<file path="src/rtl/ib_mul_digit_serial.sv">
// Digit-serial WA x WB multiplier: one DIGIT x DIGIT partial product per cycle,
// sign handled by magnitude multiply plus a final conditional negate.
module ib_mul_digit_serial #(
  parameter int WA     = 8,
  parameter int WB     = 8,
  parameter int DIGIT  = 2,
  parameter int SIGNED = 0
) (
  input  logic             i_clk,
  input  logic             i_nrst,
  input  logic             i_start,
  input  logic [WA-1:0]    i_a,
  input  logic [WB-1:0]    i_b,
  output logic [WA+WB-1:0] o_c,
  output logic             o_busy,
  output logic             o_done
);

  localparam int DG  = (DIGIT < 1) ? 1 : DIGIT;
  localparam int NA  = WA / DG;
  localparam int NB  = WB / DG;
  localparam int WC  = WA + WB;
  localparam int IAW = (NA > 1) ? $clog2(NA) : 1;
  localparam int IBW = (NB > 1) ? $clog2(NB) : 1;

  localparam logic [1:0] S_IDLE = 2'd0;
  localparam logic [1:0] S_RUN  = 2'd1;
  localparam logic [1:0] S_FIN  = 2'd2;

  generate
    if ((DIGIT < 1) || (WA % DG != 0) || (WB % DG != 0)) begin : g_bad_params
      $error("ib_mul_digit_serial: WA and WB must be multiples of DIGIT, DIGIT >= 1");
    end
  endgenerate

  logic [1:0]      state_q, state_d;
  logic [WA-1:0]   a_mag_q, a_mag_d;
  logic [WB-1:0]   b_mag_q, b_mag_d;
  logic            neg_q, neg_d;
  logic [IAW-1:0]  ia_q, ia_d;
  logic [IBW-1:0]  ib_q, ib_d;
  logic [WC-1:0]   acc_q, acc_d;
  logic [WC-1:0]   c_q, c_d;
  logic            done_q, done_d;

  logic [WA-1:0]   a_abs;
  logic [WB-1:0]   b_abs;
  logic [DG-1:0]   dig_a, dig_b;
  logic [2*DG-1:0] pp;
  logic [WC-1:0]   pp_shifted;
  logic            last_pair;

  // Magnitude of the most-negative value still fits as an unsigned WA/WB-bit value.
  assign a_abs = ((SIGNED != 0) && i_a[WA-1]) ? -i_a : i_a;
  assign b_abs = ((SIGNED != 0) && i_b[WB-1]) ? -i_b : i_b;

  assign dig_a      = DG'(a_mag_q >> (DG * 32'(ia_q)));
  assign dig_b      = DG'(b_mag_q >> (DG * 32'(ib_q)));
  assign pp         = {{DG{1'b0}}, dig_a} * {{DG{1'b0}}, dig_b};
  assign pp_shifted = WC'(pp) << (DG * (32'(ia_q) + 32'(ib_q)));
  assign last_pair  = (ia_q == IAW'(NA - 1)) && (ib_q == IBW'(NB - 1));

  always_comb begin
    state_d = state_q;
    a_mag_d = a_mag_q;
    b_mag_d = b_mag_q;
    neg_d   = neg_q;
    ia_d    = ia_q;
    ib_d    = ib_q;
    acc_d   = acc_q;
    c_d     = c_q;
    done_d  = 1'b0;
    case (state_q)
      S_IDLE: begin
        if (i_start) begin
          a_mag_d = a_abs;
          b_mag_d = b_abs;
          neg_d   = (SIGNED != 0) && (i_a[WA-1] ^ i_b[WB-1]);
          ia_d    = '0;
          ib_d    = '0;
          acc_d   = '0;
          state_d = S_RUN;
        end
      end
      S_RUN: begin
        acc_d = acc_q + pp_shifted;
        if (last_pair) begin
          ia_d    = '0;
          ib_d    = '0;
          state_d = S_FIN;
        end else if (ia_q == IAW'(NA - 1)) begin
          ia_d = '0;
          ib_d = ib_q + 1'b1;
        end else begin
          ia_d = ia_q + 1'b1;
        end
      end
      S_FIN: begin
        c_d     = neg_q ? -acc_q : acc_q;
        done_d  = 1'b1;
        state_d = S_IDLE;
      end
      default: state_d = S_IDLE;
    endcase
  end

  always_ff @(posedge i_clk or negedge i_nrst) begin
    if (!i_nrst) begin
      state_q <= S_IDLE;
      a_mag_q <= '0;
      b_mag_q <= '0;
      neg_q   <= 1'b0;
      ia_q    <= '0;
      ib_q    <= '0;
      acc_q   <= '0;
      c_q     <= '0;
      done_q  <= 1'b0;
    end else begin
      state_q <= state_d;
      a_mag_q <= a_mag_d;
      b_mag_q <= b_mag_d;
      neg_q   <= neg_d;
      ia_q    <= ia_d;
      ib_q    <= ib_d;
      acc_q   <= acc_d;
      c_q     <= c_d;
      done_q  <= done_d;
    end
  end

  assign o_c    = c_q;
  assign o_busy = (state_q != S_IDLE);
  assign o_done = done_q;

endmodule
</file>
<file path="config.mk">
export PLATFORM = asap7
export DESIGN_NAME = ib_mul_digit_serial
export DESIGN_NICKNAME = d
export VERILOG_FILES = /design/src/rtl/ib_mul_digit_serial.sv
export SDC_FILE = /design/constraint.sdc
export NUM_CORES = 1
export LEC_CHECK = 0
export BUFFER_PORTS_ARGS = -buffer_cell BUFx2_ASAP7_75t_R
export CORE_MARGIN = 1
export CORE_UTILIZATION = 30
export CORNER = BC
export DETAILED_ROUTE_END_ITERATION = 7
export GPL_ROUTABILITY_DRIVEN = 0
export PLACE_DENSITY_LB_ADDON = 0.2
export SYNTH_ARGS = -nofsm -noshare
export SYNTH_HDL_FRONTEND = slang
export SYNTH_SLANG_ARGS = --single-unit
</file>
<file path="constraint.sdc">
# times in ps, capacitances in fF
create_clock -name i_clk -period 660 [get_ports i_clk]
set_clock_uncertainty 20 [all_clocks]
set_input_delay 132 -clock i_clk [delete_from_list [all_inputs] [get_ports i_clk]]
set_output_delay 132 -clock i_clk [all_outputs]
set_load 1 [all_outputs]
</file>
==> metrics.log, run 1 <==
INFO  metric finalSetupViolations = 0
INFO  metric max-clock-path-buffers = 2
INFO  metric critPathLaunch = ia_q[0]
INFO  metric holdBufCountCts = 0
INFO  metric status = finished clean
INFO  metric clock-root-buffer = BUFx4_ASAP7_75t_R
INFO  metric placeable_area = 193 sq um
INFO  metric path_max_fanout = 10
INFO  metric via_count_of_the_first_global_routing_pass = 3,669
INFO  metric grt_start_max_net_pins = 56
INFO  metric drc = 0
INFO  metric cell_at_the_slowest_stage_of_the_critical_path = FAx1_ASAP7_75t_R
INFO  metric num_rows = 51
INFO  metric cellPowerDensity = 15,600 nW/um^2
INFO  metric dpl-instance-area = 65.3 sq um
INFO  metric post_drt_via_cell_ratio = 6.62
INFO  metric ant_nets = 0
INFO  metric critical_path_arrival = 592 ps
INFO  metric worst_pin_slew = 216 ps
INFO  metric worstSetupStartpointType = flop
INFO  metric postRouteWirelength = 1160 microns
INFO  metric postSynth.topFlopCell = DFFASRHQNx1_ASAP7_75t_R
INFO  metric finalWorstPathRequiredPeriod = 578 ps
INFO  metric post_synth_inst_count = 430
INFO  metric fmaxAchievable = 1.73 GHz
INFO  metric synth.yosys.seq_area_share = 35.3%
INFO  metric leading_cell_types_in_the_layout_fill_and_taps_excluded = DFFASRHQNx1_ASAP7_75t_R (55), TIEHIx1_ASAP7_75t_R (55), AO21x1_ASAP7_75t_R (44)
INFO  metric hold_viol_final = 0
INFO  metric final-max-slew-violation-count = 0
INFO  metric post_route_cells_drive_above_1_share = 33.0%
INFO  metric routedWlPerCell = 1.91 microns
INFO  metric design_area = 66.4 sq um
INFO  metric post_synth_instance_area = 59.1 sq um
INFO  metric portBuffers = 36
INFO  metric dr.pass1.iters = 3
INFO  metric endpoint_kind = flop
INFO  metric final_net_count = 526
INFO  metric synth-seq-cells = 55
INFO  metric p_leak = 34.0 nW
INFO  metric tritoncts.num_buffers = 5
INFO  metric worst-endpoint-required = 674 ps
INFO  metric post_synth.cell_area_avg = 0.137 sq um
INFO  metric globalRouteOverflowTotal = 0
INFO  metric p_total = 1.03 mW
INFO  metric r2r-start = ia_q[0]
INFO  metric floorplan.initialDensity = 30.7%
INFO  metric max-cap-violations = 0
INFO  metric grt_first_pass_wirelength = 1860 microns
INFO  metric die-area = 257 sq um
INFO  metric holdWs = 23.2 ps
INFO  metric async_flop_share = 100%
INFO  metric post_cts_resize_count = 0
INFO  metric holdPathStages = 1
INFO  metric tritoncts_clock_tree = done
INFO  metric slew-limit-headroom = 32.4%
INFO  metric grt_setup_unrepaired = false
INFO  metric timing.critical_path.cells = OR2x2 > FAx1 > OR2x2 > OR4x1 > INVx1 > FAx1 > INVx1 > AO21x1 > OA211x2 > AO221x1 > NOR2x1 > OA211x2 > OA21x2 > OR3x1 > OR4x1 > OA21x2 > AOI22x1
INFO  metric yosys.cell_types.count = 39
INFO  metric ios = 37
INFO  metric post-route-period-util = 87.5%
INFO  metric die_width = 16.0 microns
INFO  metric final_worst_setup_slack = 82.2 ps
INFO  metric area.growth.synth_to_final = 12.3%
INFO  metric worst_ir_drop_vdd = 3230 uV
INFO  metric antenna-diode-count = 0
INFO  metric worst-setup-path-type = reg2reg
INFO  metric hpwlAfterDp = 894 microns
INFO  metric ff2ff_path_depth = 17
INFO  metric cts.sink_count = 55
INFO  metric hp-class = reg2reg
INFO  metric postCtsSetupRepairBufs = 0
INFO  metric htree_num_levels = 2
INFO  metric dieHeight = 16.0 microns
INFO  metric clock_latency = 46 ps
INFO  metric clk_transition_reported_paths = 23 ps
INFO  metric dp_worst_setup_slack = 87.4 ps
INFO  metric num_vias = 4,026
INFO  metric detailedRoute.firstIterationViolations = 141
INFO  metric totalNegativeSetupSlack = 0 ps
INFO  metric critPathMaxStageDelay = 122 ps
INFO  metric grt_util_all_layers = 5.50%
INFO  metric holdCritStartpoint = acc_q[1]
INFO  metric synth-warning-count = 1
-- critical path, delay by kind of cell (launching register included) --
| kind | cells | cell delay [ps] |
|---|---|---|
| AND/OR/NAND/NOR | 6 | 174 |
| buffers and inverters | 2 | 33 |
| adder cells (fa/ha/maj) | 2 | 140 |
| AO/OA/AOI/OAI | 7 | 124 |
| flip-flops | 1 | 71 |
-- per-stage QoR --
step	utilization, %	instances
after floorplan	-	484
after global placement	33.9	600
after detailed placement	33.9	600
after CTS	34.5	608
after global routing	34.5	608
final	34.5	608
-- report_power, final --
| part | switching [mW] | leakage [nW] | internal (mW) | total [mW] |
|---|---|---|---|---|
| Clock | 0.0421 | 0.919 | 0.0401 | 0.0822 |
| Combinational | 0.364 | 26.8 | 0.326 | 0.690 |
| Sequential | 0.0589 | 6.22 | 0.203 | 0.262 |
-- metal layers --
layer	wire length (microns)	vias to the layer above	track usage [%]	share of wire [%]
M6	0	0	0	0
M1	-	1576	-	-
M4	72	17	1.63	6.2
M7	0	-	0	0
M3	546	168	10.5	47
M2	527	2265	13.7	45
M5	16	0	0.989	1.4
-- kinds of logic (layout without fill, tap and decap cells) --
| family | count (synthesis) | in the layout | share of synthesized area [%] |
|---|---|---|---|
| AOI/OAI and AO/OA | 139 | 139 | 28.4 |
| and+or+nand+nor | 133 | 133 | 20.5 |
| DFF | 55 | 55 | 35.3 |
| xor gates and xnor gates | 26 | 26 | 7.15 |
| adders and majority gates | 9 | 9 | 2.24 |
| buffers and inverters | 67 | 89 | 6.39 |
| other | 1 | 55 | 0.0740 |
-- worst paths after layout --
path,to,slack (ps)
min in group asynchronous,acc_q[13],88
max in group asynchronous,acc_q[10],473
hold / removal,acc_q[1],23
setup reg to reg,acc_q[12],82
hold reg to reg,acc_q[1],23
setup / recovery,acc_q[12],82
-- state kept, by name, summed over array words and instances (netlist names) --
signal	count
state_q	2
ib_q	2
o_c	16
a_mag_q	8
acc_q	16
b_mag_q	8
o_done	1
ia_q	2
-- cells in the mapped netlist (3+ instances only) --
library cell             count  area, sq um
INVx1_ASAP7_75t_R           43         1.88
XNOR2x1_ASAP7_75t_R          4        0.700
NOR2x1_ASAP7_75t_R          24         2.10
XOR2x2_ASAP7_75t_R           8         1.28
AO221x1_ASAP7_75t_R          6        0.875
OAI22x1_ASAP7_75t_R          4        0.583
AND3x1_ASAP7_75t_R          12         1.05
AO32x1_ASAP7_75t_R           4        0.467
AND2x2_ASAP7_75t_R          17         1.49
NAND3x1_ASAP7_75t_R          3        0.481
XNOR2x2_ASAP7_75t_R         14         2.25
AO21x1_ASAP7_75t_R          44         3.85
AOI21x1_ASAP7_75t_R          3        0.350
AO211x2_ASAP7_75t_R         10         2.33
OAI21x1_ASAP7_75t_R          9         1.05
BUFx2_ASAP7_75t_R           20         1.46
DFFASRHQNx1_ASAP7_75t_R     55         20.8
OR4x1_ASAP7_75t_R            6        0.612
OA211x2_ASAP7_75t_R          5        0.583
OA21x2_ASAP7_75t_R          37         3.78
NAND2x1_ASAP7_75t_R         23         2.01
MAJx2_ASAP7_75t_R            7        0.919
OR2x2_ASAP7_75t_R           13         1.14
OR3x1_ASAP7_75t_R           31         2.71
OA31x2_ASAP7_75t_R           5         1.09
AOI22x1_ASAP7_75t_R          3        0.437
-- layout make-up --
class	instances	area, sq um
fill	962	126
multi-input combinational	307	34.4
sequential	55	20.8
tap	102	2.97
timing repair buffer	36	2.62
tie	55	2.41
inverter	45	2.03
clock buffer	7	0.977
clock inverter	1	0.102
Power figures use the tool's default switching activity.
==> inputs of run 2 (changes only) <==
Settings changed: CELL_PAD_IN_SITES_DETAIL_PLACEMENT set to 0, CELL_PAD_IN_SITES_GLOBAL_PLACEMENT set to 2.
==> run 2 against run 1 <==
Compared with the run above:
- via count down 1.1%
- total power about the same
- clock power down 5.2%
- register-to-register slack better by 37 ps
- cell count up 0.16%
- first-iteration DRC count down 13%
- global-route usage up 0.45 points
- critical path depth up 1
- setup slack better by 37 ps
- non-clock buffer count up 1
- sequential share of layout area unchanged
- critical endpoint is now acc_q[14]
- largest power group unchanged
==> metrics.log, run 2 (synthesis results as in run 1) <==
INFO  metric m3_wirelength = 612 microns (was 546 microns)
INFO  metric grt_first_pass_wirelength = 1980 microns (was 1860 microns)
INFO  metric grt_start_max_net_pins = 56 (unchanged)
INFO  metric totalNegativeSetupSlack = 0 ps (unchanged)
INFO  metric worst_ir_drop_vdd = 3200 uV (was 3230 uV)
INFO  metric final-max-slew-violation-count = 0 (unchanged)
INFO  metric hpwlAfterDp = 931 microns (was 894 microns)
INFO  metric post_route_cells_drive_above_1_share = 33.1% (was 33.0%)
INFO  metric clock-root-buffer = BUFx4_ASAP7_75t_R (unchanged)
INFO  metric cellPowerDensity = 15,600 nW/um^2 (about the same)
INFO  metric status = finished clean (unchanged)
INFO  metric clock_latency = 46 ps (about the same)
INFO  metric worstSetupStartpointType = flop (unchanged)
INFO  metric finalWorstPathRequiredPeriod = 540 ps (was 578 ps)
INFO  metric postCtsSetupRepairBufs = 0 (unchanged)
INFO  metric holdCritStartpoint = acc_q[1] (unchanged)
INFO  metric post_cts_resize_count = 0 (unchanged)
INFO  metric die-area = 257 sq um (unchanged)
INFO  metric post-route-period-util = 81.9% (was 87.5%)
INFO  metric max-clock-path-buffers = 2 (unchanged)
INFO  metric ant_nets = 0 (unchanged)
INFO  metric r2r_slack = 120 ps (was 82 ps)
INFO  metric grt_util_all_layers = 5.95% (was 5.50%)
INFO  metric m4_wirelength = 59 microns (was 72 microns)
INFO  metric timing.hold.worst_endpoint = acc_q[1] (unchanged)
INFO  metric detailedRoute.firstIterationViolations = 123 (was 141)
INFO  metric tritoncts_clock_tree = done (unchanged)
INFO  metric num_vias = 3,983 (was 4,026)
INFO  metric htree_num_levels = 2 (unchanged)
INFO  metric slew-limit-headroom = 36.4% (was 32.4%)
INFO  metric worst_pin_slew = 204 ps (was 216 ps)
INFO  metric globalRouteOverflowTotal = 0 (unchanged)
INFO  metric num_rows = 51 (unchanged)
INFO  metric hold_viol_final = 0 (unchanged)
INFO  metric area.growth.synth_to_final = 12.3% (unchanged)
INFO  metric worst-setup-path-type = reg2reg (unchanged)
INFO  metric route.layer.m2.wl = 537 microns (was 527 microns)
INFO  metric fmaxAchievable = 1.85 GHz (was 1.73 GHz)
INFO  metric postRouteWirelength = 1230 microns (was 1160 microns)
INFO  metric r2r-start = ia_q[0] (unchanged)
INFO  metric max-cap-violations = 0 (unchanged)
INFO  metric dieHeight = 16.0 microns (unchanged)
INFO  metric grt_setup_unrepaired = false (unchanged)
INFO  metric endpoint_kind = flop (unchanged)
INFO  metric routedWlPerCell = 2.02 microns (was 1.91 microns)
INFO  metric drc = 0 (unchanged)
INFO  metric leading_cell_types_in_the_layout_fill_and_taps_excluded = DFFASRHQNx1_ASAP7_75t_R (55), TIEHIx1_ASAP7_75t_R (55), AO21x1_ASAP7_75t_R (44) (unchanged)
INFO  metric finalSetupViolations = 0 (unchanged)
INFO  metric ff2ff_path_depth = 18 (was 17)
INFO  metric hp-class = reg2reg (unchanged)
INFO  metric portBuffers = 36 (unchanged)
INFO  metric critPathMaxStageDelay = 80 ps (was 122 ps)
INFO  metric worst-endpoint-required = 673 ps (was 674 ps)
INFO  metric dr.pass1.iters = 3 (unchanged)
INFO  metric clk_transition_reported_paths = 23 ps (about the same)
INFO  metric holdPathStages = 1 (unchanged)
INFO  metric post_drt_via_cell_ratio = 6.54 (was 6.62)
INFO  metric placeable_area = 193 sq um (unchanged)
INFO  metric floorplan.initialDensity = 30.7% (unchanged)
INFO  metric via_count_of_the_first_global_routing_pass = 3,885 (was 3,669)
INFO  metric tritoncts.num_buffers = 5 (unchanged)
INFO  metric critical_path_arrival = 553 ps (was 592 ps)
INFO  metric design_area = 66.4 sq um (unchanged)
INFO  metric dpl-instance-area = 65.4 sq um (was 65.3 sq um)
INFO  metric timing.critical_path.cells = OR2x2 > FAx1 > BUFx3 > OR2x2 > OR4x1 > INVx1 > FAx1 > INVx1 > AO21x1 > OA211x2 > AO221x1 > NOR2x1 > OA211x2 > OA211x2 > OA222x2 > XOR2x2 > OA21x2 > OAI21x1 (was OR2x2 > FAx1 > OR2x2 > OR4x1 > INVx1 > FAx1 > INVx1 > AO21x1 > OA211x2 > AO221x1 > NOR2x1 > OA211x2 > OA21x2 > OR3x1 > OR4x1 > OA21x2 > AOI22x1)
INFO  metric holdBufCountCts = 0 (unchanged)
INFO  metric ios = 37 (unchanged)
INFO  metric path_max_fanout = 10 (unchanged)
INFO  metric p_leak = 33.9 nW (was 34.0 nW)
INFO  metric r2r_end = acc_q[14] (was acc_q[12])
INFO  metric final_net_count = 527 (was 526)
INFO  metric die_width = 16.0 microns (unchanged)
INFO  metric crit_top_cell = OA211x2_ASAP7_75t_R
INFO  metric cts.sink_count = 55 (unchanged)
INFO  metric antenna-diode-count = 0 (unchanged)
INFO  metric cell_at_the_slowest_stage_of_the_critical_path = FAx1_ASAP7_75t_R (unchanged)
-- run 2: changes by cell type in the layout (fill, tap and decap cells not counted), sizes merged --
cell	delta
BUF	+1
-- run 2: layout make-up --
type,instances,area (sq um)
repair buffers,37,2.71
fillers,954,126
tie cells,55,2.41
clock buffers,7,0.919
flip-flops and latches,55,20.8
clock inverters,1,0.0729
multi-input cells,307,34.4
well taps,102,2.97
inverters,45,2.03
-- run 2: worst max-delay path by stage --
stage                     startpoint   endpoint  slack, ps  cells past startpoint
after floorplan              ia_q[0]  acc_q[14]        209                     20
after global placement       ia_q[0]  acc_q[14]        128                     18
after detailed placement     ia_q[0]  acc_q[14]        122                     18
after CTS                    ia_q[0]  acc_q[14]        119                     18
after global routing         ia_q[0]  acc_q[12]        101                     18
final                        ia_q[0]  acc_q[14]        120                     18
-- run 2: worst max-delay path, delay by kind of cell, from the launching register on --
family,cells,cell delay [ps]
compound gates,8,156
simple gates,4,100
fa+ha+maj,2,98
flops,1,71
buf+inv,3,59
xor+xnor,1,21
-- run 2: metrics by stage --
stage	setup slack [ps]	util (%)	hold slack (ps)	power [mW]	cells
CTS	119	34.5	21.8	1.04	609
global placement	128	34.0	22.7	0.963	601
detailed placement	122	34.0	21.4	0.964	601
finish	120	34.5	21.8	1.03	609
floorplan	209	-	19.7	0.880	484
global route	101	34.5	23.2	1.08	609
-- run 2: routing by layer --
metal | up-vias | part of all wire [%] | global-route usage [%]
M4 | 16 | 4.8 | 1.65
M2 | 2278 | 44 | 13.7
M6 | 0 | 0 | 0
M5 | 0 | 1.6 | 1.21
M1 | 1576 | - | -
M7 | - | 0 | 0
M3 | 113 | 50 | 12.3
-- run 2: power by group --
part | switching (mW) | leakage, nW | internal, mW
Sequential | 0.0590 | 6.22 | 0.203
Combinational | 0.366 | 26.9 | 0.328
Clock | 0.0417 | 0.810 | 0.0362
Total | 0.467 | 33.9 | 0.567
==> inputs of run 3 (changes only) <==
Clock period 660 ps to 526 ps, I/O delays scaled along.
==> run 3 against run 2 <==
Compared with the run above:
- die area unchanged
- via count up 1.5%
- non-clock buffer count up 4
- clock power about the same
- sequential share of layout area about the same
- final area about the same
- count of clock-buffer cells in the layout down 2
- first-iteration DRC count down 44%
- setup slack worse by 88 ps
==> metrics.log, run 3 (synthesis results as in run 1) <==
INFO  metric portBuffers = 36 (unchanged)
INFO  metric drc = 0 (unchanged)
INFO  metric post_drt_via_cell_ratio = 6.60 (was 6.54)
INFO  metric r2r-start = ib_q[1] (was ia_q[0])
INFO  metric floorplan.initialDensity = 30.7% (unchanged)
INFO  metric endpoint_kind = flop (unchanged)
INFO  metric hpwlAfterDp = 932 microns (was 931 microns)
INFO  metric max-cap-violations = 0 (unchanged)
INFO  metric grt_setup_unrepaired = false (unchanged)
INFO  metric ant_nets = 0 (unchanged)
INFO  metric ff2ff_path_depth = 16 (was 18)
INFO  metric postRouteWirelength = 1220 microns (was 1230 microns)
INFO  metric postCtsSetupRepairBufs = 0 (unchanged)
INFO  metric post-route-period-util = 93.9% (was 81.9%)
INFO  metric via_count_of_the_first_global_routing_pass = 3,767 (was 3,885)
INFO  metric tritoncts_clock_tree = done (unchanged)
INFO  metric worst-endpoint-required = 538 ps (was 673 ps)
INFO  metric htree_num_levels = 2 (unchanged)
INFO  metric worst_ir_drop_vdd = 2880 uV (was 3200 uV)
INFO  metric die-area = 257 sq um (unchanged)
INFO  metric holdWs = 21.9 ps (was 21.8 ps)
INFO  metric cp.buffers_inverters = 2 (was 3)
INFO  metric tritoncts.num_buffers = 5 (unchanged)
INFO  metric worstSetupStartpointType = flop (unchanged)
INFO  metric fmaxAchievable = 2.02 GHz (was 1.85 GHz)
INFO  metric finish.utilization = 34.5% (about the same)
INFO  metric slew-limit-headroom = 39.1% (was 36.4%)
INFO  metric critical_path.top_delay_family = simple AND/OR/NAND/NOR gates (was compound AO/OA/AOI/OAI gates)
INFO  metric critPathMaxStageDelay = 85 ps (was 80 ps)
INFO  metric timing.critical_path.cells = FAx1 > OR2x2 > OR4x1 > INVx1 > FAx1 > INVx1 > AO21x1 > OA211x2 > AO221x1 > NOR2x1 > OA211x2 > OA21x2 > OR3x1 > OR4x1 > OA21x2 > AOI22x1 (was OR2x2 > FAx1 > BUFx3 > OR2x2 > OR4x1 > INVx1 > FAx1 > INVx1 > AO21x1 > OA211x2 > AO221x1 > NOR2x1 > OA211x2 > OA211x2 > OA222x2 > XOR2x2 > OA21x2 > OAI21x1)
INFO  metric timing.critical_path.depth = 16 (was 18)
INFO  metric r2r_slack = 32 ps (was 120 ps)
INFO  metric grt_util_all_layers = 5.91% (was 5.95%)
INFO  metric dr.pass1.iters = 4 (was 3)
INFO  metric antenna-diode-count = 0 (unchanged)
INFO  metric placedCellCount = 605 (was 601)
INFO  metric hold_viol_final = 0 (unchanged)
INFO  metric die_width = 16.0 microns (unchanged)
INFO  metric p_total = 1.28 mW (was 1.03 mW)
INFO  metric critical_path.endpoint = acc_q[12] (was acc_q[14])
INFO  metric design_area = 66.4 sq um (about the same)
INFO  metric detailedRoute.firstIterationViolations = 69 (was 123)
INFO  metric post_cts_resize_count = 0 (unchanged)
INFO  metric worst_pin_slew = 195 ps (was 204 ps)
INFO  metric final_net_count = 531 (was 527)
INFO  metric status = finished clean (unchanged)
INFO  metric finalSetupViolations = 0 (unchanged)
INFO  metric p_leak = 33.9 nW (about the same)
INFO  metric clock_latency = 47 ps (was 46 ps)
INFO  metric r2r_end = acc_q[12] (was acc_q[14])
INFO  metric globalRouteOverflowTotal = 0 (unchanged)
INFO  metric area.growth.synth_to_final = 12.4% (was 12.3%)
INFO  metric finalWorstPathRequiredPeriod = 494 ps (was 540 ps)
INFO  metric dpl-instance-area = 65.8 sq um (was 65.4 sq um)
INFO  metric leading_cell_types_in_the_layout_fill_and_taps_excluded = DFFASRHQNx1_ASAP7_75t_R (55), TIEHIx1_ASAP7_75t_R (55), AO21x1_ASAP7_75t_R (44) (unchanged)
INFO  metric hp-class = reg2reg (unchanged)
INFO  metric num_rows = 51 (unchanged)
INFO  metric routedWlPerCell = 1.99 microns (was 2.02 microns)
INFO  metric placeable_area = 193 sq um (unchanged)
INFO  metric max-clock-path-buffers = 2 (unchanged)
INFO  metric worst-setup-path-type = reg2reg (unchanged)
INFO  metric final_worst_setup_slack = 31.9 ps (was 120 ps)
INFO  metric dp_worst_setup_slack = 35.8 ps (was 122 ps)
INFO  metric clk_transition_reported_paths = 23 ps (about the same)
INFO  metric grt_first_pass_wirelength = 1970 microns (was 1980 microns)
INFO  metric clock-root-buffer = BUFx4_ASAP7_75t_R (unchanged)
INFO  metric dieHeight = 16.0 microns (unchanged)
INFO  metric critical_path_arrival = 506 ps (was 553 ps)
INFO  metric holdBufCountCts = 0 (unchanged)
INFO  metric final-instance-count-excl-fill = 612 (was 609)
INFO  metric cell_at_the_slowest_stage_of_the_critical_path = FAx1_ASAP7_75t_R (unchanged)
INFO  metric num_vias = 4,042 (was 3,983)
INFO  metric ios = 37 (unchanged)
INFO  metric grt_start_max_net_pins = 56 (unchanged)
INFO  metric cellPowerDensity = 19,300 nW/um^2 (was 15,600 nW/um^2)
INFO  metric totalNegativeSetupSlack = 0 ps (unchanged)
INFO  metric path_max_fanout = 5 (was 10)
INFO  metric critPathLaunch = ib_q[1] (was ia_q[0])
INFO  metric cts.sink_count = 55 (unchanged)
INFO  metric final-max-slew-violation-count = 0 (unchanged)
INFO  metric post_route_cells_drive_above_1_share = 33.5% (was 33.1%)
run 3: worst min path at each step:
stage / cells past startpoint / endpoint / startpoint
after floorplan: 1 / acc_q[1] / acc_q[1]
after global placement: 1 / acc_q[1] / acc_q[1]
after detailed placement: 1 / acc_q[1] / acc_q[1]
after CTS: 1 / acc_q[1] / acc_q[1]
after global routing: 1 / acc_q[1] / acc_q[1]
final: 1 / acc_q[1] / acc_q[1]
run 3: metal layers:
metal / vias up / track usage (%) / wire, microns
M7: - / 0 / 0
M6: 0 / 0 / 0
M5: 0 / 1.00 / 18
M4: 17 / 1.74 / 69
M3: 148 / 12.2 / 601
M2: 2292 / 13.7 / 527
M1: 1585 / - / -
run 3: worst reg2reg max path, stage delays in order (launching register included):
cell	delay (ps)
DFFASRHQNx1_ASAP7_75t_R	61
FAx1_ASAP7_75t_R	86
OR2x2_ASAP7_75t_R	38
OR4x1_ASAP7_75t_R	34
INVx1_ASAP7_75t_R	13
FAx1_ASAP7_75t_R	17
INVx1_ASAP7_75t_R	20
AO21x1_ASAP7_75t_R	15
OA211x2_ASAP7_75t_R	18
AO221x1_ASAP7_75t_R	20
NOR2x1_ASAP7_75t_R	14
OA211x2_ASAP7_75t_R	28
OA21x2_ASAP7_75t_R	20
OR3x1_ASAP7_75t_R	26
OR4x1_ASAP7_75t_R	27
OA21x2_ASAP7_75t_R	15
AOI22x1_ASAP7_75t_R	10
run 3: power by group:
group          switching, mW  total (mW)  internal [mW]
clock                 0.0524      0.0779         0.0254
combinational          0.471       0.887          0.417
sequential            0.0647       0.319          0.254
run 3: layout make-up:
class,count,area [sq um]
clock buffers,5,0.510
clock inverters,2,0.160
fillers,964,126
inverters,45,2.03
multi-input cells,307,34.4
flip-flops and latches,55,20.8
well taps,102,2.97
tie cells,55,2.41
repair buffers,41,3.06
